This design was run with modified .lib files in place of the original ASAP7 PDK's. Gate delays, capacitances and power were changed (see the excerpt below), so these are not the results of the original ASAP7. The PDK's .lef, .gds and wire RC files are unchanged.

[config.mk]
export PLATFORM = asap7
export DESIGN_NAME = seq_pattern_scanner
export DESIGN_NICKNAME = d
export VERILOG_FILES = /design/src/rtl/seq_scan_pkg.sv /design/src/rtl/pattern_window.sv /design/src/rtl/seq_pattern_scanner.sv
export SDC_FILE = /design/constraint.sdc
export NUM_CORES = 1
export LEC_CHECK = 0
export BUFFER_PORTS_ARGS = -buffer_cell BUFx2_ASAP7_75t_R
export CORE_ASPECT_RATIO = 1.25
export CORE_MARGIN = 1
export CORE_UTILIZATION = 45
export CORNER = TC
export CTS_BUF_LIST = BUFx8_ASAP7_75t_R
export DETAILED_ROUTE_END_ITERATION = 6
export PLACE_DENSITY = 0.66
export SLEW_MARGIN = 20
export SYNTH_ARGS = -nofsm -noshare
export SYNTH_HDL_FRONTEND = slang
export SYNTH_SLANG_ARGS = --single-unit
export TC_NLDM_LIB_FILES = /design/modified/asap7sc7p5t_AO_RVT_TT_nldm_211120.lib /design/modified/asap7sc7p5t_INVBUF_RVT_TT_nldm_220122.lib /design/modified/asap7sc7p5t_OA_RVT_TT_nldm_211120.lib /design/modified/asap7sc7p5t_SIMPLE_RVT_TT_nldm_211120.lib /design/modified/asap7sc7p5t_SEQ_RVT_TT_nldm_220123.lib
[constraint.sdc]
# times in ps, capacitances in fF
create_clock -name i_clock -period 452 [get_ports i_clock]
set_clock_uncertainty 20 [all_clocks]
set_input_delay 45.2 -clock i_clock [delete_from_list [all_inputs] [get_ports i_clock]]
set_output_delay 45.2 -clock i_clock [all_outputs]
set_load 5 [all_outputs]
[src/rtl/seq_scan_pkg.sv]
// Shared types and sizing helpers for the sequence pattern scanner.
package seq_scan_pkg;

   typedef enum logic [1:0] {
      ST_IDLE   = 2'd0,
      ST_RUN    = 2'd1,
      ST_PAUSED = 2'd2,
      ST_DONE   = 2'd3
   } state_t;

   localparam int DEF_SEQ_W = 10;
   localparam int DEF_PAT_W = 3;
   localparam int DEF_CNT_W = 4;

   function automatic int pos_width(input int seq_w);
      return (seq_w < 2) ? 1 : $clog2(seq_w);
   endfunction

endpackage

[src/rtl/pattern_window.sv]
// Sliding PAT_W-bit window over the consumed bit stream; match is combinational on the post-shift window.
// Match only fires once PAT_W bits have been seen since the last clear, so stale zeros never match.
module pattern_window #(
   parameter int PAT_W = 3
) (
   input  logic             i_clock,
   input  logic             i_reset,
   input  logic             i_clear,
   input  logic             i_shift,
   input  logic             i_bit,
   input  logic [PAT_W-1:0] i_pattern,
   output logic             o_match
);
   localparam int SEEN_W = $clog2(PAT_W + 1);

   logic [PAT_W-1:0]  r_window;
   logic [PAT_W-1:0]  w_window_nxt;
   logic [SEEN_W-1:0] r_seen;
   logic [SEEN_W-1:0] w_seen_nxt;

   // Truncating cast keeps the low PAT_W bits, which also covers PAT_W == 1.
   assign w_window_nxt = PAT_W'({r_window, i_bit});
   assign w_seen_nxt   = (r_seen == SEEN_W'(PAT_W)) ? r_seen : r_seen + SEEN_W'(1);
   assign o_match      = i_shift && (w_window_nxt == i_pattern) && (w_seen_nxt == SEEN_W'(PAT_W));

   always_ff @(posedge i_clock) begin
      if (i_reset || i_clear) begin
         r_window <= '0;
         r_seen   <= '0;
      end else if (i_shift) begin
         r_window <= w_window_nxt;
         r_seen   <= w_seen_nxt;
      end
   end

endmodule

[src/rtl/seq_pattern_scanner.sv]
// Shifts a loaded sequence out MSB-first one bit per clock and counts pattern matches (saturating), with pause and loop mode.
// SEQ_SCAN_DEBUG_EN adds o_state_dbg and o_debug_sequence_reg; behaviour is otherwise identical.
module seq_pattern_scanner
   import seq_scan_pkg::*;
#(
   parameter int  SEQ_W = DEF_SEQ_W,
   parameter int  PAT_W = DEF_PAT_W,
   parameter int  CNT_W = DEF_CNT_W,
   localparam int POS_W = pos_width(SEQ_W)
) (
   input  logic             i_clock,
   input  logic             i_reset,
   input  logic [SEQ_W-1:0] i_sequence,
   input  logic [PAT_W-1:0] i_pattern,
   input  logic             i_load,
   input  logic             i_pause,
   input  logic             i_loop_mode,
   output logic [CNT_W-1:0] o_count,
   output logic             o_bit_out,
   output logic [POS_W-1:0] o_pos,
   output logic             o_done
`ifdef SEQ_SCAN_DEBUG_EN
   ,
   output logic [1:0]       o_state_dbg,
   output logic [SEQ_W-1:0] o_debug_sequence_reg
`endif
);
   localparam logic [CNT_W-1:0] CNT_MAX = '1;

   state_t           r_state;
   state_t           w_state_nxt;
   logic [SEQ_W-1:0] r_shift;
   logic [SEQ_W-1:0] r_seq_copy;
   logic [PAT_W-1:0] r_pattern;
   logic             r_mode;
   logic [CNT_W-1:0] r_count;
   logic             r_bit_out;
   logic [POS_W-1:0] r_pos;
   logic             w_consume;
   logic             w_last;
   logic             w_match;

   assign w_consume = (r_state == ST_RUN) && !i_pause && !i_load;
   assign w_last    = (r_pos == POS_W'(SEQ_W - 1));

   pattern_window #(.PAT_W(PAT_W)) u_window (
      .i_clock   (i_clock),
      .i_reset   (i_reset),
      .i_clear   (i_load),
      .i_shift   (w_consume),
      .i_bit     (r_shift[SEQ_W-1]),
      .i_pattern (r_pattern),
      .o_match   (w_match)
   );

   always_ff @(posedge i_clock) begin
      if (i_reset) r_state <= ST_IDLE;
      else         r_state <= w_state_nxt;
   end

   always_comb begin
      w_state_nxt = r_state;
      if (i_load) begin
         w_state_nxt = ST_RUN;
      end else begin
         case (r_state)
            ST_RUN: begin
               if (i_pause)              w_state_nxt = ST_PAUSED;
               else if (w_last && !r_mode) w_state_nxt = ST_DONE;
            end
            ST_PAUSED: if (!i_pause) w_state_nxt = ST_RUN;
            default: w_state_nxt = r_state;
         endcase
      end
   end

   always_ff @(posedge i_clock) begin
      if (i_reset) begin
         r_shift    <= '0;
         r_seq_copy <= '0;
         r_pattern  <= '0;
         r_mode     <= 1'b0;
         r_count    <= '0;
         r_bit_out  <= 1'b0;
         r_pos      <= '0;
      end else if (i_load) begin
         r_shift    <= i_sequence;
         r_seq_copy <= i_sequence;
         r_pattern  <= i_pattern;
         r_mode     <= i_loop_mode;
         r_count    <= '0;
         r_pos      <= '0;
      end else if (w_consume) begin
         r_bit_out <= r_shift[SEQ_W-1];
         // In loop mode the lap boundary reloads the sequence; the window keeps its history across the wrap.
         if (w_last && r_mode) r_shift <= r_seq_copy;
         else                  r_shift <= {r_shift[SEQ_W-2:0], 1'b0};
         r_pos <= w_last ? '0 : r_pos + POS_W'(1);
         if (w_match && (r_count != CNT_MAX)) r_count <= r_count + CNT_W'(1);
      end
   end

   assign o_count   = r_count;
   assign o_bit_out = r_bit_out;
   assign o_pos     = r_pos;
   assign o_done    = (r_state == ST_DONE);

`ifdef SEQ_SCAN_DEBUG_EN
   assign o_state_dbg          = r_state;
   assign o_debug_sequence_reg = r_shift;
`endif

endmodule

[asap7_excerpts/config.mk]
# Excerpt of asap7/config.mk
# A value set with ?= is a default, which the design's own settings replace.
export DONT_USE_CELLS          = *x1p*_ASAP7* *xp*_ASAP7*
export DONT_USE_CELLS          += SDF* ICG*
export IO_PLACER_H             ?= M4
export IO_PLACER_V             ?= M5
export PLACE_DENSITY ?= 0.60
export MIN_ROUTING_LAYER       ?= M2
export MIN_CLK_ROUTING_LAYER   ?= M4
export MAX_ROUTING_LAYER       ?= M7
[asap7_excerpts/tech.lef]
# Excerpt of asap7/lef/asap7_tech_1x_201209.lef
LAYER M1
  TYPE ROUTING ;
  DIRECTION VERTICAL ;
  PITCH 0.036 ;
  WIDTH 0.018 ;
END M1
LAYER M2
  TYPE ROUTING ;
  DIRECTION HORIZONTAL ;
  WIDTH 0.018 ;
  PITCH 0.045 0.036 ;
END M2
LAYER M3
  TYPE ROUTING ;
  DIRECTION VERTICAL ;
  PITCH 0.036 ;
  WIDTH 0.018 ;
END M3
LAYER M4
  TYPE ROUTING ;
  DIRECTION HORIZONTAL ;
  PITCH 0.048 ;
  WIDTH 0.024 ;
END M4
LAYER M5
  TYPE ROUTING ;
  DIRECTION VERTICAL ;
  PITCH 0.048 ;
  WIDTH 0.024 ;
END M5
LAYER M6
  TYPE ROUTING ;
  DIRECTION HORIZONTAL ;
  PITCH 0.064 ;
  WIDTH 0.032 ;
END M6
LAYER M7
  TYPE ROUTING ;
  DIRECTION VERTICAL ;
  PITCH 0.064 ;
  WIDTH 0.032 ;
  TYPE ROUTING ;
  DIRECTION VERTICAL ;
END M7
# Excerpt of asap7/lef/asap7sc7p5t_28_R_1x_220121a.lef
SITE asap7sc7p5t
  CLASS CORE ;
  SIZE 0.054 BY 0.270 ;
END asap7sc7p5t
[asap7_excerpts/setRC.tcl]
# Excerpt of asap7/setRC.tcl
# kohm/um and fF/um, for estimates until the routed wires are extracted.
set_layer_rc -layer M2 -resistance 4.62311E-02 -capacitance 1.84542E-01
set_layer_rc -layer M3 -resistance 3.63251E-02 -capacitance 1.53955E-01
set_layer_rc -layer M4 -resistance 2.03083E-02 -capacitance 1.89434E-01
set_layer_rc -layer M5 -resistance 1.93005E-02 -capacitance 1.71593E-01
set_layer_rc -layer M6 -resistance 1.18619E-02 -capacitance 1.76146E-01
set_layer_rc -layer M7 -resistance 1.25311E-02 -capacitance 1.47030E-01
set_wire_rc -signal -resistance 3.23151E-02 -capacitance 1.73323E-01
set_wire_rc -clock -resistance 5.13971E-02 -capacitance 1.44549E-01
[asap7_excerpts/modified/cells.lib]
/* modified .lib: these are not the original PDK's values */
/* Excerpt of the modified library that the flow read. It holds, for a selection of cell families,
   the type with the most total area after synthesis (run 1). Some cells of the worst setup path
   after synthesis (run 1) are included. Some of that path's arcs have their delay table, with only
   the index points near the path's slews and loads. Of an arc's conditions, only those that set its
   delay on the path are kept. Further tables are examples, with their first few index points only.
   All files have the units and conditions of the first. Other cells, attributes and tables are
   omitted. */
/* /design/modified/asap7sc7p5t_AO_RVT_TT_nldm_211120.lib (modified) */
library (asap7sc7p5t_AO_RVT_TT_nldm_211120) {
  delay_model : table_lookup;
  capacitive_load_unit (1,ff);
  leakage_power_unit : "1pW";
  time_unit : "1ps";
  voltage_unit : "1V";
  nom_voltage : 0.7;
  lu_table_template (delay_template_7x7_x1) {
    variable_1 : input_net_transition;
    variable_2 : total_output_net_capacitance;
  }
  power_lut_template (power_template_7x7_x1) {
    variable_1 : input_transition_time;
    variable_2 : total_output_net_capacitance;
  }
  cell (AO221x1_ASAP7_75t_R) {
    area : 0.1458;
    pin (Y) {
      direction : output;
      function : "(A1 * A2) + (B1 * B2) + (C)";
      timing () {
        related_pin : "A2";
        timing_sense : positive_unate;
        timing_type : combinational;
        when : "(A1 * B1 * !B2 * !C)";
        cell_fall (delay_template_7x7_x1) {
          index_1 ("20, 40");
          index_2 ("0.72, 1.44");
          values ( \
            "26.6976, 29.6125", \
            "29.8439, 32.7689" \
          );
        }
      }
    }
    pin (A1) {
      direction : input;
      capacitance : 0.599326;
    }
    pin (A2) {
      direction : input;
      capacitance : 0.55576;
    }
    pin (B1) {
      direction : input;
      capacitance : 0.657652;
    }
    pin (B2) {
      direction : input;
      capacitance : 0.615892;
    }
    pin (C) {
      direction : input;
      capacitance : 0.611706;
    }
  }
  cell (AOI21x1_ASAP7_75t_R) {
    area : 0.11664;
    leakage_power () {
      value : 96.4888;
    }
    pin (Y) {
      direction : output;
      function : "(!A1 * !B) + (!A2 * !B)";
      timing () {
        related_pin : "A1";
        timing_sense : negative_unate;
        timing_type : combinational;
        cell_rise (delay_template_7x7_x1) {
          index_1 ("10, 20");
          index_2 ("0.36, 0.72");
          values ( \
            "7.67823, 8.91219", \
            "9.19536, 10.6808" \
          );
        }
      }
      internal_power () {
        related_pin : "B";
        when : "(!A1 * !A2)";
        rise_power (power_template_7x7_x1) {
          index_1 ("5, 10");
          index_2 ("0.36, 0.72");
          values ( \
            "0.230828, 0.23442", \
            "0.2256, 0.230067" \
          );
        }
      }
    }
    pin (A1) {
      direction : input;
      capacitance : 1.4129;
    }
    pin (A2) {
      direction : input;
      capacitance : 1.22338;
    }
    pin (B) {
      direction : input;
      capacitance : 1.44065;
    }
  }
}
/* /design/modified/asap7sc7p5t_INVBUF_RVT_TT_nldm_220122.lib (modified) */
library (asap7sc7p5t_INVBUF_RVT_TT_nldm_211120) {
  lu_table_template (delay_template_7x7_x1) {
    variable_1 : input_net_transition;
    variable_2 : total_output_net_capacitance;
  }
  cell (BUFx2_ASAP7_75t_R) {
    area : 0.0729;
    leakage_power () {
      value : 105.048;
    }
    pin (Y) {
      direction : output;
      function : "A";
    }
    pin (A) {
      direction : input;
      capacitance : 0.796076;
    }
  }
  cell (BUFx6f_ASAP7_75t_R) {
    area : 0.1458;
    pin (Y) {
      direction : output;
      function : "A";
      timing () {
        related_pin : "A";
        timing_sense : positive_unate;
        timing_type : combinational;
        cell_fall (delay_template_7x7_x1) {
          index_1 ("10, 20, 40, 80");
          index_2 ("11.52, 23.04, 46.08");
          values ( \
            "28.9184, 37.1186, 52.7644", \
            "33.241, 41.4217, 57.0445", \
            "40.8712, 49.119, 64.7212", \
            "51.4531, 59.9146, 75.6204" \
          );
        }
      }
    }
    pin (A) {
      direction : input;
      capacitance : 1.79228;
    }
  }
  cell (INVx1_ASAP7_75t_R) {
    area : 0.04374;
    leakage_power () {
      value : 39.3923;
    }
    pin (Y) {
      direction : output;
      function : "!A";
    }
    pin (A) {
      direction : input;
      capacitance : 0.830704;
    }
  }
  cell (INVx4_ASAP7_75t_R) {
    area : 0.08748;
    pin (Y) {
      direction : output;
      function : "!A";
      timing () {
        related_pin : "A";
        timing_sense : negative_unate;
        timing_type : combinational;
        cell_fall (delay_template_7x7_x1) {
          index_1 ("40, 80, 160");
          index_2 ("2.88, 5.76, 11.52");
          values ( \
            "15.4789, 21.2341, 29.7574", \
            "20.1504, 28.1164, 39.9483", \
            "26.0115, 36.9134, 53.1997" \
          );
        }
      }
    }
    pin (A) {
      direction : input;
      capacitance : 3.13084;
    }
  }
}
/* /design/modified/asap7sc7p5t_OA_RVT_TT_nldm_211120.lib (modified) */
library (asap7sc7p5t_OA_RVT_TT_nldm_211120) {
  lu_table_template (delay_template_7x7_x1) {
    variable_1 : input_net_transition;
    variable_2 : total_output_net_capacitance;
  }
  power_lut_template (power_template_7x7_x1) {
    variable_1 : input_transition_time;
    variable_2 : total_output_net_capacitance;
  }
  cell (OA211x2_ASAP7_75t_R) {
    area : 0.11664;
    leakage_power () {
      value : 106.159;
    }
    pin (Y) {
      direction : output;
      function : "(A1 * B * C) + (A2 * B * C)";
      timing () {
        related_pin : "A1";
        timing_sense : positive_unate;
        timing_type : combinational;
        cell_rise (delay_template_7x7_x1) {
          index_1 ("5, 10, 20");
          index_2 ("1.44, 2.88");
          values ( \
            "23.7048, 27.4773", \
            "24.9744, 28.7516", \
            "27.7633, 31.5269" \
          );
        }
      }
      internal_power () {
        related_pin : "C";
        when : "(!A1 * A2 * B)";
        rise_power (power_template_7x7_x1) {
          index_1 ("5, 10, 20");
          index_2 ("1.44, 2.88");
          values ( \
            "0.251782, 0.260053", \
            "0.249145, 0.257602", \
            "0.247267, 0.255075" \
          );
        }
      }
    }
    pin (A1) {
      direction : input;
      capacitance : 0.527139;
    }
    pin (A2) {
      direction : input;
      capacitance : 0.558261;
    }
    pin (B) {
      direction : input;
      capacitance : 0.425317;
    }
    pin (C) {
      direction : input;
      capacitance : 0.43681;
    }
  }
}
/* /design/modified/asap7sc7p5t_SIMPLE_RVT_TT_nldm_211120.lib (modified) */
library (asap7sc7p5t_SIMPLE_RVT_TT_nldm_211120) {
  lu_table_template (delay_template_7x7_x1) {
    variable_1 : input_net_transition;
    variable_2 : total_output_net_capacitance;
  }
  cell (AND2x2_ASAP7_75t_R) {
    area : 0.08748;
    leakage_power () {
      value : 73.3951;
    }
    pin (Y) {
      direction : output;
      function : "(A * B)";
      timing () {
        related_pin : "A";
        timing_sense : positive_unate;
        timing_type : combinational;
        cell_rise (delay_template_7x7_x1) {
          index_1 ("5, 10");
          index_2 ("1.44, 2.88");
          values ( \
            "22.7611, 26.9582", \
            "24.1799, 28.3643" \
          );
        }
      }
    }
    pin (A) {
      direction : input;
      capacitance : 0.502659;
    }
    pin (B) {
      direction : input;
      capacitance : 0.547375;
    }
  }
  cell (MAJx2_ASAP7_75t_R) {
    area : 0.13122;
    leakage_power () {
      value : 112.085;
    }
    pin (Y) {
      direction : output;
      function : "(A * B) + (A * C) + (B * C)";
      timing () {
        related_pin : "A";
        timing_sense : positive_unate;
        timing_type : combinational;
        cell_rise (delay_template_7x7_x1) {
          index_1 ("5, 10, 20");
          index_2 ("1.44, 2.88");
          values ( \
            "17.0091, 20.0273", \
            "18.1669, 21.1791", \
            "20.7058, 23.7062" \
          );
        }
      }
    }
    pin (A) {
      direction : input;
      capacitance : 0.878498;
    }
    pin (B) {
      direction : input;
      capacitance : 1.65773;
    }
    pin (C) {
      direction : input;
      capacitance : 1.40974;
    }
  }
  cell (NAND2x1_ASAP7_75t_R) {
    area : 0.08748;
    leakage_power () {
      value : 53.8289;
    }
    pin (Y) {
      direction : output;
      function : "(!A) + (!B)";
      timing () {
        related_pin : "A";
        timing_sense : negative_unate;
        timing_type : combinational;
        cell_rise (delay_template_7x7_x1) {
          index_1 ("5, 10");
          index_2 ("0.72, 1.44, 2.88");
          values ( \
            "8.09414, 10.4062, 14.9158", \
            "9.43215, 11.8201, 16.3146" \
          );
        }
      }
    }
    pin (A) {
      direction : input;
      capacitance : 1.12881;
    }
    pin (B) {
      direction : input;
      capacitance : 1.12898;
    }
  }
  cell (NOR2x1_ASAP7_75t_R) {
    area : 0.08748;
    leakage_power () {
      value : 43.4933;
    }
    pin (Y) {
      direction : output;
      function : "(!A * !B)";
      timing () {
        related_pin : "A";
        timing_sense : negative_unate;
        timing_type : combinational;
        cell_rise (delay_template_7x7_x1) {
          index_1 ("5, 10");
          index_2 ("0.72, 1.44");
          values ( \
            "9.59102, 12.4904", \
            "11.1448, 14.0671" \
          );
        }
      }
    }
    pin (A) {
      direction : input;
      capacitance : 1.41192;
    }
    pin (B) {
      direction : input;
      capacitance : 1.43422;
    }
  }
  cell (OR2x2_ASAP7_75t_R) {
    area : 0.08748;
    leakage_power () {
      value : 115.643;
    }
    pin (Y) {
      direction : output;
      function : "(A) + (B)";
    }
    pin (A) {
      direction : input;
      capacitance : 0.668866;
    }
    pin (B) {
      direction : input;
      capacitance : 0.687408;
    }
  }
  cell (OR5x1_ASAP7_75t_R) {
    area : 0.11664;
    pin (Y) {
      direction : output;
      function : "(A) + (B) + (C) + (D) + (E)";
      timing () {
        related_pin : "B";
        timing_sense : positive_unate;
        timing_type : combinational;
        cell_fall (delay_template_7x7_x1) {
          index_1 ("20, 40");
          index_2 ("1.44, 2.88");
          values ( \
            "53.7768, 61.8944", \
            "58.6216, 66.7324" \
          );
        }
      }
    }
    pin (A) {
      direction : input;
      capacitance : 0.681993;
    }
    pin (B) {
      direction : input;
      capacitance : 0.61996;
    }
    pin (C) {
      direction : input;
      capacitance : 0.617768;
    }
    pin (D) {
      direction : input;
      capacitance : 0.6186;
    }
    pin (E) {
      direction : input;
      capacitance : 0.667846;
    }
  }
  cell (XNOR2x2_ASAP7_75t_R) {
    area : 0.16038;
    leakage_power () {
      value : 125.365;
    }
    pin (Y) {
      direction : output;
      function : "(A * B) + (!A * !B)";
      timing () {
        related_pin : "A";
        timing_sense : positive_unate;
        timing_type : combinational;
        when : "B";
        cell_rise (delay_template_7x7_x1) {
          index_1 ("5, 10, 20");
          index_2 ("1.44, 2.88, 5.76");
          values ( \
            "18.5456, 21.6754, 27.0504", \
            "19.5234, 22.6529, 28.0289", \
            "21.4274, 24.5464, 29.9024" \
          );
        }
      }
    }
    pin (A) {
      direction : input;
      capacitance : 1.2839;
    }
    pin (B) {
      direction : input;
      capacitance : 1.24126;
    }
  }
}
/* /design/modified/asap7sc7p5t_SEQ_RVT_TT_nldm_220123.lib (modified) */
library (asap7sc7p5t_SEQ_RVT_TT_nldm_220123) {
  lu_table_template (delay_template_7x7) {
    variable_1 : input_net_transition;
    variable_2 : total_output_net_capacitance;
  }
  power_lut_template (passive_power_template_7x1) {
    variable_1 : input_transition_time;
  }
  cell (DFFHQNx1_ASAP7_75t_R) {
    area : 0.2916;
    leakage_power () {
      value : 206.763;
    }
    pin (QN) {
      direction : output;
      function : "IQN";
      timing () {
        related_pin : "CLK";
        timing_sense : non_unate;
        timing_type : rising_edge;
        cell_rise (delay_template_7x7) {
          index_1 ("5, 10");
          index_2 ("5.76, 11.52");
          values ( \
            "71.5425, 94.7045", \
            "73.2389, 96.401" \
          );
        }
      }
    }
    pin (CLK) {
      direction : input;
      capacitance : 0.607662;
      internal_power () {
        when : "(!D * !QN)";
        fall_power (passive_power_template_7x1) {
          index_1 ("5, 10, 20");
          values ( \
            "0.568099, 0.564701, 0.558861" \
          );
        }
      }
    }
    pin (D) {
      direction : input;
      capacitance : 0.715292;
    }
    ff (IQN,IQNN) {
      clocked_on : "CLK";
      next_state : "!D";
    }
  }
}
Results with the modified .lib:
# Word-level counts from Yosys, hierarchy flattened
# Index checks and enable logic that the tools add are counted.
# word_totals
reg_bits,39
input_bits,18
elab_cells,56
# op_classes
add_sub_neg,3
eq_ne,12
muxes,10
n_bitwise,1
n_reduce_logical,19
# op_table
cell,count
10-bit 2-to-1 mux,3
"4-bit by 1-bit adder with 4-bit output, second input constant",2
"2-bit equality test, second input constant",4
2-bit 2-to-1 mux,4
1-bit logical AND,7
3-bit AND reduction,2
"4-bit equality test, second input constant",1
4-bit 2-to-1 mux,1
"4-bit by 3-bit inequality test with 1-bit output, second input constant",1
"4-bit inequality test, second input constant",1
2-bit one-hot mux with 2 select lines,1
2-bit AND reduction,2
2-bit nonzero test,2
3-bit equality test,1
1-bit zero test,3
"3-bit by 2-bit inequality test with 1-bit output, second input constant",1
"3-bit inequality test, second input constant",1
3-bit nonzero test,1
"2-bit by 1-bit adder with 2-bit output, second input constant",1
"2-bit by 1-bit equality test with 1-bit output, second input constant",1
"2-bit inequality test, second input constant",1
2-bit OR reduction,1
1-bit logical OR,1
1-bit 2-to-1 mux,1
1-bit inverter,1

# Longest topological paths before layout
# Gate-level depths: netlist (run 1).
# depth
ltp_word,7
mapped_depth,6

# Hierarchy
# A second synthesis (run 1) with hierarchy kept.
# hier_totals
cells_unflattened,183
area_unflattened_um2,25.530
# modules_own_cells
mod,instances,cells_each,area_each_um2,seq_area_each_um2
seq_pattern_scanner,1,162,22.686,10.206
pattern_window,1,21,2.843,1.166

# Least setup slack after synthesis (run 1)
# Ideal clock, no wire load.
# synth_path
kind,register -> register
from,register r_pos[1] (netlist: o_pos[1])
to,register r_shift[7]
setup_ps,20.3
arrival_time_ps,246.4
required_ps,411.7
slack_ps,165.2
path_stages_with_launch,6
n_path_buf,1
period_less_slack_ps,286.8
path_cell_list,DFFHQNx1 -> INVx4 -> OR5x1 -> BUFx6f -> AO221x1 -> AOI21x1
# synth_via
elab_chain_cells,5
# synth_lines
item,line,text
start: declaration,seq_pattern_scanner.sv:38,logic [POS_W-1:0] r_pos;
start signal: assignment,seq_pattern_scanner.sv:98,r_pos <= w_last ? '0 : r_pos + POS_W'(1);
4-bit equality test,seq_pattern_scanner.sv:44,assign w_last = (r_pos == POS_W'(SEQ_W - 1));
1-bit logical AND,seq_pattern_scanner.sv:96,if (w_last && r_mode) r_shift <= r_seq_copy;
10-bit 2-to-1 mux,seq_pattern_scanner.sv:96,
10-bit 2-to-1 mux,seq_pattern_scanner.sv:93,end else if (w_consume) begin
10-bit 2-to-1 mux,seq_pattern_scanner.sv:86,end else if (i_load) begin
end signal: assignment,seq_pattern_scanner.sv:87,r_shift <= i_sequence;
end signal: assignment,seq_pattern_scanner.sv:96,
end signal: assignment,seq_pattern_scanner.sv:97,"else r_shift <= {r_shift[SEQ_W-2:0], 1'b0};"
end: declaration,seq_pattern_scanner.sv:32,logic [SEQ_W-1:0] r_shift;
# Every way passes these cells. The select of a mux whose other input is x is not followed.
# A chain may end at the register's enable or synchronous reset.

# Worst setup path in the final report (run 1)
# layout_path
from,register r_pos[1] (netlist: o_pos[1])
to,register r_shift[9]
# Same word-level chain as after synthesis.

# The excerpt's cells in the synthesized netlist (run 1)
# synth_cell_usage
lib_cell,count,total_area_um2
DFFHQNx1,39,11.372
OA211x2,19,2.216
AOI21x1,15,1.750
AND2x2,12,1.050
NAND2x1,12,1.050
INVx1,21,0.919
OR2x2,10,0.875
NOR2x1,6,0.525
XNOR2x2,3,0.481
BUFx2,5,0.364
AO221x1,2,0.292
BUFx6f,2,0.292
OR5x1,2,0.233
INVx4,2,0.175
MAJx2,1,0.131
other types (17),58,6.036
total,209,27.760

# Worst setup path after synthesis (run 1), arc by arc
# Ideal clock, no wire load.
# synth_launch
kind,register -> register
launch_clk_at_ps,0.0
# synth_path_arcs
lib_cell,arc,edges,input_transition_ps,load_fF,cell_delay_ps
DFFHQNx1,CLK->QN,rise->rise,0.0,8.68,81.6
INVx4,A->Y,rise->fall,83.3,6.11,29.2
OR5x1,B->Y,fall->fall,33.7,1.79,59.1
BUFx6f,A->Y,fall->fall,27.1,12.87,36.9
AO221x1,A2->Y,fall->fall,23.9,1.41,30.1
AOI21x1,A1->Y,fall->rise,13.7,0.72,9.5
# synth_capture
arrival_time_ps,246.4
required_ps,411.7
slack_ps,165.2

Results with the modified .lib:
==> results.yml, run 1 <==
run_status:
  result_of_the_run: "completed"
yosys:
  yosysTopAreaCellShare_pct: 41.0
  syn_area_um2: 27.8
  share_of_synthesized_area_occupied_by_flip_flops_and_latches_pct: 41.0
  synthDistinctLibCells: 32
  synth_top_cell_by_area: "DFFHQNx1_ASAP7_75t_R"
  synth-seq-cells: 39
  synth-warning-count: 1
  synth_top_cells_by_area: "DFFHQNx1_ASAP7_75t_R, OA211x2_ASAP7_75t_R, AOI21x1_ASAP7_75t_R"
  syn-instance-count: 209
  syn_area_per_cell_um2: 0.133
  postSynthNetCount: 227
timing:
  post-route-min-period_ps: 313
  worst_pin_slew_ps: 161
  rsz_0062_raised_after_global_routing: "false"
  timing.final.setup_violations: 0
  max-slew-margin-rel_pct: 49.6
  totalNegativeSetupSlack_ps: 0
  achievable-frequency_ghz: 3.20
  period_share_pct: 69.2
  drv_slew: 0
  hold_viol: 0
min_path:
  hold_path_class: "input port to flip-flop"
  hold_start: "i_sequence[0]"
  hold-path-cell-count: 4
  min_to: "r_shift[0]$_SDFFE_PP0P_"
clocking:
  tritoncts: "done"
  clk_pin_slew_worst_paths_ps: 23
  ctsResizeCount: 0
  cts.root.buffer_cell: "BUFx8_ASAP7_75t_R"
  cts.repair_timing.setup_buffer_count: 0
  cts_num_sinks: 39
  cts_max_path_buffers: 2
  clk-insertion-delay-late_ps: 64
  cts-htree-levels: 2
  tritoncts.num_buffers: 5
  post_cts_hold_buffer_count: 6
final_layout:
  fraction_of_layout_cells_with_a_size_suffix_above_1_pct: 42.0
  layout.nets: 255
  layout-area-overhead-vs-synth_pct: 15.3
  diodes_inserted: 0
routing:
  routed_wirelength_um: 489
  firstDrtPassIters: 2
  wl_per_cell_um: 1.62
  drt_iter0_drc: 32
  post-route-drc-count: 0
  routed_via_density: 6.28
  via_count: 1898
  detail-route-antenna-nets: 0
worst_setup_path:
  crit_arrival_ps: 344
  ff2ff_path_depth: 4
  critical_path.startpoint_type: "flip-flop"
  peak_fanout_along_the_critical_path: 10
  setup.worst_path.end_class: "flip-flop"
  timing.rr.start: "o_pos[1]$_SDFFE_PP0P_"
  rr_endpoint: "r_shift[9]$_SDFFE_PP0P_"
  r2r_slack_ps: 139
  critPathRequiredTime_ps: 484
  crit_type: "flip-flop to flip-flop"
global_route:
  grt_use_total_pct: 6.48
  grt_max_degree: 21
  grt-ovfl-total: 0
  grt_pass1_vias: 1819
  global_route_wire_length_before_repair_um: 775
floorplan:
  die-area_um2: 97.3
  top_level_ports: 28
  die_w_um: 9.03
  std_cell_rows: 32
  core_region_area_um2: 60.2
  initial_utilization_pct: 46.1
  floorplan.die.height_um: 10.8
pwr:
  cellPowerDensity_mw_per_mm2: 6930
  totalPowerFinal_mw: 0.222
  worst_ir_drop_vdd_mv: 1.55
  static-leakage-power_nw: 20.4
placed_design:
  routabilityCongestion: 0.520
  hpwlAfterDp_um: 350
  numPortBuffers: 27
flow_run:
  maxCapViolations: 0
## layer usage
| metal | global-route usage (%) | wire length (µm) | vias up |
|---|---|---|---|
| M1 | - | - | 779 |
| M2 | 12.8 | 192 | 1033 |
| M3 | 14.0 | 250 | 68 |
| M4 | 2.35 | 28 | 18 |
| M5 | 2.38 | 17 | 0 |
| M6 | 0 | 0 | 0 |
| M7 | 0 | 0 | - |
## layout by cell type (no fill, tap or decap), drive strengths merged, types with 6 or more instances in the layout
master	count
AND2	12
AND3	8
AO21	10
AOI21	15
AOI22	7
BUF	38
DFFHQN	39
INV	30
NAND2	12
NOR2	6
OA211	19
OR2	10
## cells by family after synthesis
logic type | share of synthesized area, %
adders and majority gates | 0.473
buffers and inverters | 8.88
AOI/OAI and AO/OA | 27.2
xor gates and xnor gates | 1.73
and+or+nand+nor | 20.7
DFF | 41.0
## how the worst max path moves through the flow
stage	start	cells past startpoint	endpoint
after global routing	o_pos[2]$_SDFFE_PP0P_	4	r_shift[3]$_SDFFE_PP0P_
final	o_pos[1]$_SDFFE_PP0P_	4	r_shift[9]$_SDFFE_PP0P_
after CTS	o_pos[1]$_SDFFE_PP0P_	4	r_shift[9]$_SDFFE_PP0P_
after global placement	i_load	5	r_shift[6]$_SDFFE_PP0P_
after detailed placement	i_load	5	r_shift[6]$_SDFFE_PP0P_
after floorplan	o_pos[1]$_SDFFE_PP0P_	5	r_shift[7]$_SDFFE_PP0P_
## cells in the mapped netlist
library cell / n
XNOR2x2_ASAP7_75t_R: 3
INVx3_ASAP7_75t_R: 1
OA21x2_ASAP7_75t_R: 5
OAI21x1_ASAP7_75t_R: 3
BUFx4f_ASAP7_75t_R: 1
OR4x1_ASAP7_75t_R: 2
INVx4_ASAP7_75t_R: 2
OR5x1_ASAP7_75t_R: 2
OR3x1_ASAP7_75t_R: 4
DFFHQNx1_ASAP7_75t_R: 39
AND4x2_ASAP7_75t_R: 2
NAND2x1_ASAP7_75t_R: 12
AOI211x1_ASAP7_75t_R: 1
BUFx3_ASAP7_75t_R: 4
AO21x1_ASAP7_75t_R: 10
INVx1_ASAP7_75t_R: 21
AND3x1_ASAP7_75t_R: 8
OAI22x1_ASAP7_75t_R: 1
AND4x1_ASAP7_75t_R: 3
AND5x1_ASAP7_75t_R: 2
OA211x2_ASAP7_75t_R: 19
AO221x1_ASAP7_75t_R: 2
AND2x2_ASAP7_75t_R: 12
AOI22x1_ASAP7_75t_R: 7
NOR2x1_ASAP7_75t_R: 6
AOI21x1_ASAP7_75t_R: 15
BUFx2_ASAP7_75t_R: 5
INVx2_ASAP7_75t_R: 3
OA31x2_ASAP7_75t_R: 1
MAJx2_ASAP7_75t_R: 1
OR2x2_ASAP7_75t_R: 10
BUFx6f_ASAP7_75t_R: 2
## critical path, stage by stage (launching register included)
cell and delay (ps):
DFFHQNx1_ASAP7_75t_R 91, INVx4_ASAP7_75t_R 19, OR5x1_ASAP7_75t_R 110, AOI22x1_ASAP7_75t_R 27
OA211x2_ASAP7_75t_R 29
## where the power goes
part	total (mW)	switching [mW]	internal [mW]
Combinational	0.0297	0.0149	0.0149
Sequential	0.111	0.00535	0.106
Clock	0.0809	0.0484	0.0324
## final cells by class
cell class | instances | area, µm²
timing repair buffer | 33 | 2.41
multi-input combinational | 131 | 13.9
clock buffer | 5 | 0.875
sequential | 39 | 11.4
inverter | 27 | 1.34
fill | 342 | 28.2
clock inverter | 3 | 0.233
tap | 64 | 1.87
## registers in the layout (all words and copies together) (netlist names)
name / cells
r_pattern: 3
r_state: 2
o_bit_out: 1
r_seq_copy: 10
r_mode: 1
u_window.r_seen: 2
r_shift: 10
u_window.r_window: 2
o_pos: 4
o_count: 4
## metrics by stage
step	cells	setup slack (ps)	area (µm²)	utilization, %	hold WS [ps]
floorplan	209	165	27.8	-	29.2
global placement	288	109	30.5	50.6	30.4
detailed placement	288	104	30.5	50.6	31.2
CTS	302	142	32.0	53.2	6.03
global route	302	134	32.0	53.2	7.63
finish	302	139	32.0	53.2	6.39
Power figures use the tool's default switching activity.
==> run 2, diff against run 1 <==
- ABC_AREA: unset -> 1
- clock period: 452 -> 310 ps (I/O delays scaled with it)
Results with the modified .lib:
==> results.yml, run 2 <==
min_path:
  hold-path-cell-count: 3
  hold_start: "i_pattern[1]"
  min_to: "r_pattern[1]$_SDFFE_PP0P_"
  hold_path_class: "input port to flip-flop"
yosys:
  synthDistinctLibCells: 31
  ys.flop_type: "DFFHQNx1_ASAP7_75t_R"
  syn_area_um2: 30.7
  synth_top_cell_by_area: "DFFHQNx1_ASAP7_75t_R"
  yosysTopAreaCellShare_pct: 37.1
  synth-seq-cells: 39
  syn-instance-count: 222
  async_reset_ff_share_pct: 0
  synth.most_common_cell: "DFFHQNx1_ASAP7_75t_R"
  share_of_synthesized_area_occupied_by_flip_flops_and_latches_pct: 37.1
  syn_area_per_cell_um2: 0.138
  synth-warning-count: 1
  postSynthNetCount: 240
  synthTopCellsByCount: "DFFHQNx1_ASAP7_75t_R, AOI21x1_ASAP7_75t_R, INVx1_ASAP7_75t_R"
  synth_top_cells_by_area: "DFFHQNx1_ASAP7_75t_R, AOI21x1_ASAP7_75t_R, NAND2x1_ASAP7_75t_R"
pwr:
  static-leakage-power_nw: 22.2
  cellPowerDensity_mw_per_mm2: 9100
  p_int_mw: 0.229
  power.share.switching_pct: 30.7
  power.clock.fraction_pct: 34.3
  worst_ir_drop_vdd_mv: 2.38
  power_frac_comb_pct: 17.0
  sequentialPowerShare_pct: 48.7
  netSwitchingPower_mw: 0.102
timing:
  post-route-min-period_ps: 280
  hold_viol: 0
  holdWs_ps: 0.651
  drv_slew: 0
  timing.final.setup_violations: 0
  max-slew-margin-rel_pct: 68.5
  period_share_pct: 90.2
  worst_pin_slew_ps: 101
  achievable-frequency_ghz: 3.58
  totalNegativeSetupSlack_ps: 0
  rsz_0062_raised_after_global_routing: "false"
floorplan:
  core_region_area_um2: 65.4
  die-area_um2: 105
  std_cell_rows: 33
  die_w_um: 9.39
  initial_utilization_pct: 46.9
  floorplan.die.height_um: 11.2
  top_level_ports: 28
clocking:
  cts_num_sinks: 39
  tritoncts: "done"
  clk_pin_slew_worst_paths_ps: 22
  tritoncts.num_buffers: 5
  cts_max_path_buffers: 2
  clk-insertion-delay-late_ps: 63
  cts.repair_timing.setup_buffer_count: 0
  post_cts_hold_buffer_count: 25
  ctsResizeCount: 0
  cts.root.buffer_cell: "BUFx8_ASAP7_75t_R"
  cts-htree-levels: 2
routing:
  via_count: 1961
  detail-route-antenna-nets: 0
  wl_per_cell_um: 1.40
  drt_iter0_drc: 27
  routed_wirelength_um: 476
  post-route-drc-count: 0
  routed_via_density: 5.75
  firstDrtPassIters: 3
global_route:
  grt-ovfl-total: 0
  grtUsagem2_pct: 11.7
  grt_max_degree: 22
  grt_busiest_layer: "M3"
  grt_use_total_pct: 5.99
  grtUsagem3_pct: 12.9
  grt_pass1_vias: 1960
  global_route_wire_length_before_repair_um: 810
  globalRoutem4Util_pct: 2.10
worst_setup_path:
  crit_arrival_ps: 229
  critical_path.startpoint_type: "flip-flop"
  rr_endpoint: "r_shift[7]$_SDFFE_PP0P_"
  peak_fanout_along_the_critical_path: 5
  crit_type: "flip-flop to output port"
  critPathRequiredTime_ps: 259
  timing.rr.start: "r_state[1]$_SDFFE_PP0P_"
  ff2ff_path_depth: 7
  setup.worst_path.end_class: "output port"
  r2r_slack_ps: 34
placed_design:
  routabilityCongestion: 0.517
  placed_cell_area_um2: 33.5
  hpwlAfterDp_um: 349
  numPortBuffers: 27
final_layout:
  layout-area-overhead-vs-synth_pct: 18.6
  fraction_of_layout_cells_with_a_size_suffix_above_1_pct: 38.9
  final_common_cell: "BUFx2_ASAP7_75t_R"
  leading_cell_types_in_the_layout_fill_and_taps_excluded: "BUFx2_ASAP7_75t_R, DFFHQNx1_ASAP7_75t_R, AOI21x1_ASAP7_75t_R"
  diodes_inserted: 0
  layout_top_registers: "r_seq_copy x10, r_shift x10"
  layout.nets: 293
  postLayoutCellArea_um2: 36.4
  fillCellCount: 350
flow_run:
  maxCapViolations: 0
run_status:
  result_of_the_run: "completed"
==> run 2: area by class of cell <==
type,instances,area [µm²],area share [%]
multi-input combinational,144,16.4,45.0
sequential,39,11.4,31.2
timing repair buffer,55,4.11,11.3
tap,66,1.92,5.29
inverter,30,1.52,4.16
clock buffer,6,1.05,2.88
clock inverter,1,0.0583,0.160
==> run 2: critical path: stages (launching register included) <==
cell	delay [ps]
DFFHQNx1_ASAP7_75t_R	81
NOR2x1_ASAP7_75t_R	38
BUFx2_ASAP7_75t_R	46
==> run 2: metrics by stage <==
stage	total power [mW]	utilization, %	std cells	setup slack [ps]
2_1_floorplan	0.214	-	222	54.5
6_report	0.331	55.6	341	30.4
4_1_cts	0.333	55.6	341	30.8
3_5_place_dp	0.219	51.2	309	33.9
5_1_grt	0.341	55.6	341	25.1
3_3_place_gp	0.219	51.2	309	37.2
==> run 2: worst max-delay path by stage <==
stage	startpoint	slack [ps]	cells past startpoint	endpoint
after floorplan	o_pos[1]$_SDFFE_PP0P_	54	6	r_shift[1]$_SDFFE_PP0P_
after global placement	r_state[1]$_SDFFE_PP0P_	37	7	r_shift[6]$_SDFFE_PP0P_
after detailed placement	r_state[1]$_SDFFE_PP0P_	34	7	r_shift[4]$_SDFFE_PP0P_
after CTS	r_state[0]$_SDFFE_PP0P_	31	2	o_done
after global routing	r_state[1]$_SDFFE_PP0P_	25	7	r_shift[5]$_SDFFE_PP0P_
final	r_state[0]$_SDFFE_PP0P_	30	2	o_done
==> run 2: power groups by stage <==
| stage | combinational (mW) | sequential, mW | clock, mW |
|---|---|---|---|
| global route | 0.0591 | 0.162 | 0.120 |
| global placement | 0.0516 | 0.167 | 0 |
| detailed placement | 0.0518 | 0.167 | 0 |
| CTS | 0.0567 | 0.162 | 0.115 |
| finish | 0.0563 | 0.161 | 0.114 |
| floorplan | 0.0471 | 0.167 | 0 |
==> run 2: kinds of logic after synthesis <==
| family | Yosys count | synth area share [%] |
|---|---|---|
| buf+inv | 39 | 9.60 |
| simple gates | 61 | 21.5 |
| xor+xnor | 5 | 2.61 |
| compound gates | 78 | 29.3 |
| flops | 39 | 37.1 |
==> run 2: layer usage <==
layer | wire length (µm) | part of all wire, %
M4 | 24 | 5.0
M3 | 241 | 51
M2 | 191 | 40
M7 | 0 | 0
M5 | 19 | 4.0
M6 | 0 | 0
==> run 3, diff against run 2 <==
- PLACE_DENSITY: 0.66 -> 0.68
- clock period: 310 -> 230 ps (I/O delays scaled with it)
Results with the modified .lib:
==> results.yml, run 3 (synthesized netlist as in run 2, its figures left out) <==
timing:
  rsz_0062_raised_after_global_routing: "true"
  achievable-frequency_ghz: 4.02
  worst_pin_slew_ps: 101
  timing.final.setup_violations: 26
  fin_ws_ps: -18.6
  period_share_pct: 108
  max-slew-margin-rel_pct: 68.6
  hold_viol: 0
  totalNegativeSetupSlack_ps: -265
  drv_slew: 0
  post-route-min-period_ps: 249
placed_design:
  dpl_worst_slack_ps: -18.3
  placed_cell_area_um2: 35.3
  numPortBuffers: 27
  hpwlAfterDp_um: 383
  routabilityCongestion: 0.519
final_layout:
  diodes_inserted: 0
  layout_top_registers: "r_seq_copy x10, r_shift x10"
  postLayoutCellArea_um2: 42.4
  layout-area-overhead-vs-synth_pct: 38.1
  final_common_cell: "BUFx2_ASAP7_75t_R"
  final_core_util_pct: 64.8
  layout.nets: 346
  fillCellCount: 342
  leading_cell_types_in_the_layout_fill_and_taps_excluded: "BUFx2_ASAP7_75t_R, DFFHQNx1_ASAP7_75t_R, BUFx3_ASAP7_75t_R"
  fraction_of_layout_cells_with_a_size_suffix_above_1_pct: 52.3
worst_setup_path:
  critical_path_cell_count: 3
  critPathRequiredTime_ps: 187
  timing.rr.start: "r_state[0]$_SDFFE_PP0P_"
  worstPathCellList: "BUFx6f, NOR2x2, BUFx6f"
  timing.critical_path.slowest_stage_cell: "DFFHQNx2_ASAP7_75t_R"
  rr_endpoint: "r_shift[9]$_SDFFE_PP0P_"
  critical-path-top-delay-family: "flip-flops"
  crit_type: "flip-flop to output port"
  r2r_slack_ps: -18
  setup.worst_path.start: "r_state[0]$_SDFFE_PP0P_"
  setup.worst_path.end_class: "output port"
  crit_end: "o_done"
  peak_fanout_along_the_critical_path: 3
  crit_arrival_ps: 206
  critPathBufInv: 2
  ff2ff_path_depth: 7
  critPathMaxStageDelay_ps: 67
  worst_path_most_repeated_cell: "BUFx6f_ASAP7_75t_R"
  critical_path.startpoint_type: "flip-flop"
floorplan:
  std_cell_rows: 33
  die-area_um2: 105
  initial_utilization_pct: 46.9
  floorplan.die.height_um: 11.2
  top_level_ports: 28
  core_region_area_um2: 65.4
  die_w_um: 9.39
pwr:
  static-leakage-power_nw: 31.3
  cellPowerDensity_mw_per_mm2: 11200
  worst_ir_drop_vdd_mv: 4.66
  totalPowerFinal_mw: 0.475
clocking:
  clk-insertion-delay-late_ps: 63
  cts_max_path_buffers: 2
  tritoncts.num_buffers: 5
  cts-htree-levels: 2
  cts_num_sinks: 39
  clk_pin_slew_worst_paths_ps: 22
  cts.root.buffer_cell: "BUFx8_ASAP7_75t_R"
  tritoncts: "done"
flow_run:
  maxCapViolations: 0
routing:
  firstDrtPassIters: 2
  post-route-drc-count: 0
  routed_wirelength_um: 538
  via_count: 2228
  routed_via_density: 5.64
  drt_iter0_drc: 19
  wl_per_cell_um: 1.36
  detail-route-antenna-nets: 0
global_route:
  grt_use_total_pct: 6.92
  grt_pass1_vias: 2273
  grt_max_degree: 22
  grt-ovfl-total: 0
  global_route_wire_length_before_repair_um: 947
min_path:
  hold_path_class: "input port to flip-flop"
  hold-path-cell-count: 3
run_status:
  result_of_the_run: "complete, but fails checks"
  violations: "negative setup slack"
==> run 3: per-stage QoR <==
| stage | cells | hold WS (ps) |
|---|---|---|
| 6_report | 395 | 1.79 |
| 5_1_grt | 395 | 1.31 |
| 4_1_cts | 390 | 1.29 |
| 3_5_place_dp | 329 | 31.2 |
| 3_3_place_gp | 329 | 30.6 |
| 2_1_floorplan | 222 | 3.98 |
==> run 3: cell type report <==
cell class	instances	area, µm²	area share [%]
Clock buffer	7	1.22	2.89
Clock inverter	1	0.0437	0.103
Inverter	30	1.69	3.99
Multi-Input combinational cell	145	16.8	39.6
Sequential cell	39	11.4	26.9
Tap cell	66	1.92	4.54
Timing Repair Buffer	106	9.26	21.8
Timing Repair inverter	1	0.0729	0.172
==> run 3: worst min path at each step <==
stage,startpoint,end
CTS,i_load,r_mode$_SDFFE_PP0P_
global placement,r_seq_copy[3]$_SDFFE_PP0P_,r_seq_copy[3]$_SDFFE_PP0P_
finish,i_load,r_mode$_SDFFE_PP0P_
detailed placement,r_seq_copy[2]$_SDFFE_PP0P_,r_seq_copy[2]$_SDFFE_PP0P_
global route,i_load,r_mode$_SDFFE_PP0P_
floorplan,i_reset,r_seq_copy[0]$_SDFFE_PP0P_
==> run 3: repair_timing <==
| item | CTS | global route |
|---|---|---|
| endpoints found under the hold margin | 26 | 0 |
| pin swaps | 4 | 3 |
| resized for setup | 35 | 4 |
| setup endpoints to repair | 24 | 30 |
| hold buffers | 39 | 0 |
| cloned | 2 | 0 |
| setup buffers | 12 | 5 |
==> run 3: tightest hold or removal path: stages <==
cell                delay (ps)
BUFx2_ASAP7_75t_R           34
OA21x2_ASAP7_75t_R          29
OA21x2_ASAP7_75t_R          14
==> run 3: routing by layer <==
layer / routed length, µm / GRT usage (%)
M2: 205 / 13.5
M3: 290 / 15.6
M4: 22 / 1.71
M5: 19 / 2.56
M6: 0 / 0
M7: 0 / 0
==> run 3: power breakdown <==
part	switching, mW	internal [mW]	total (mW)
clock	0.0852	0.0812	0.166
combinational	0.0521	0.0392	0.0913
sequential	0.00851	0.208	0.217
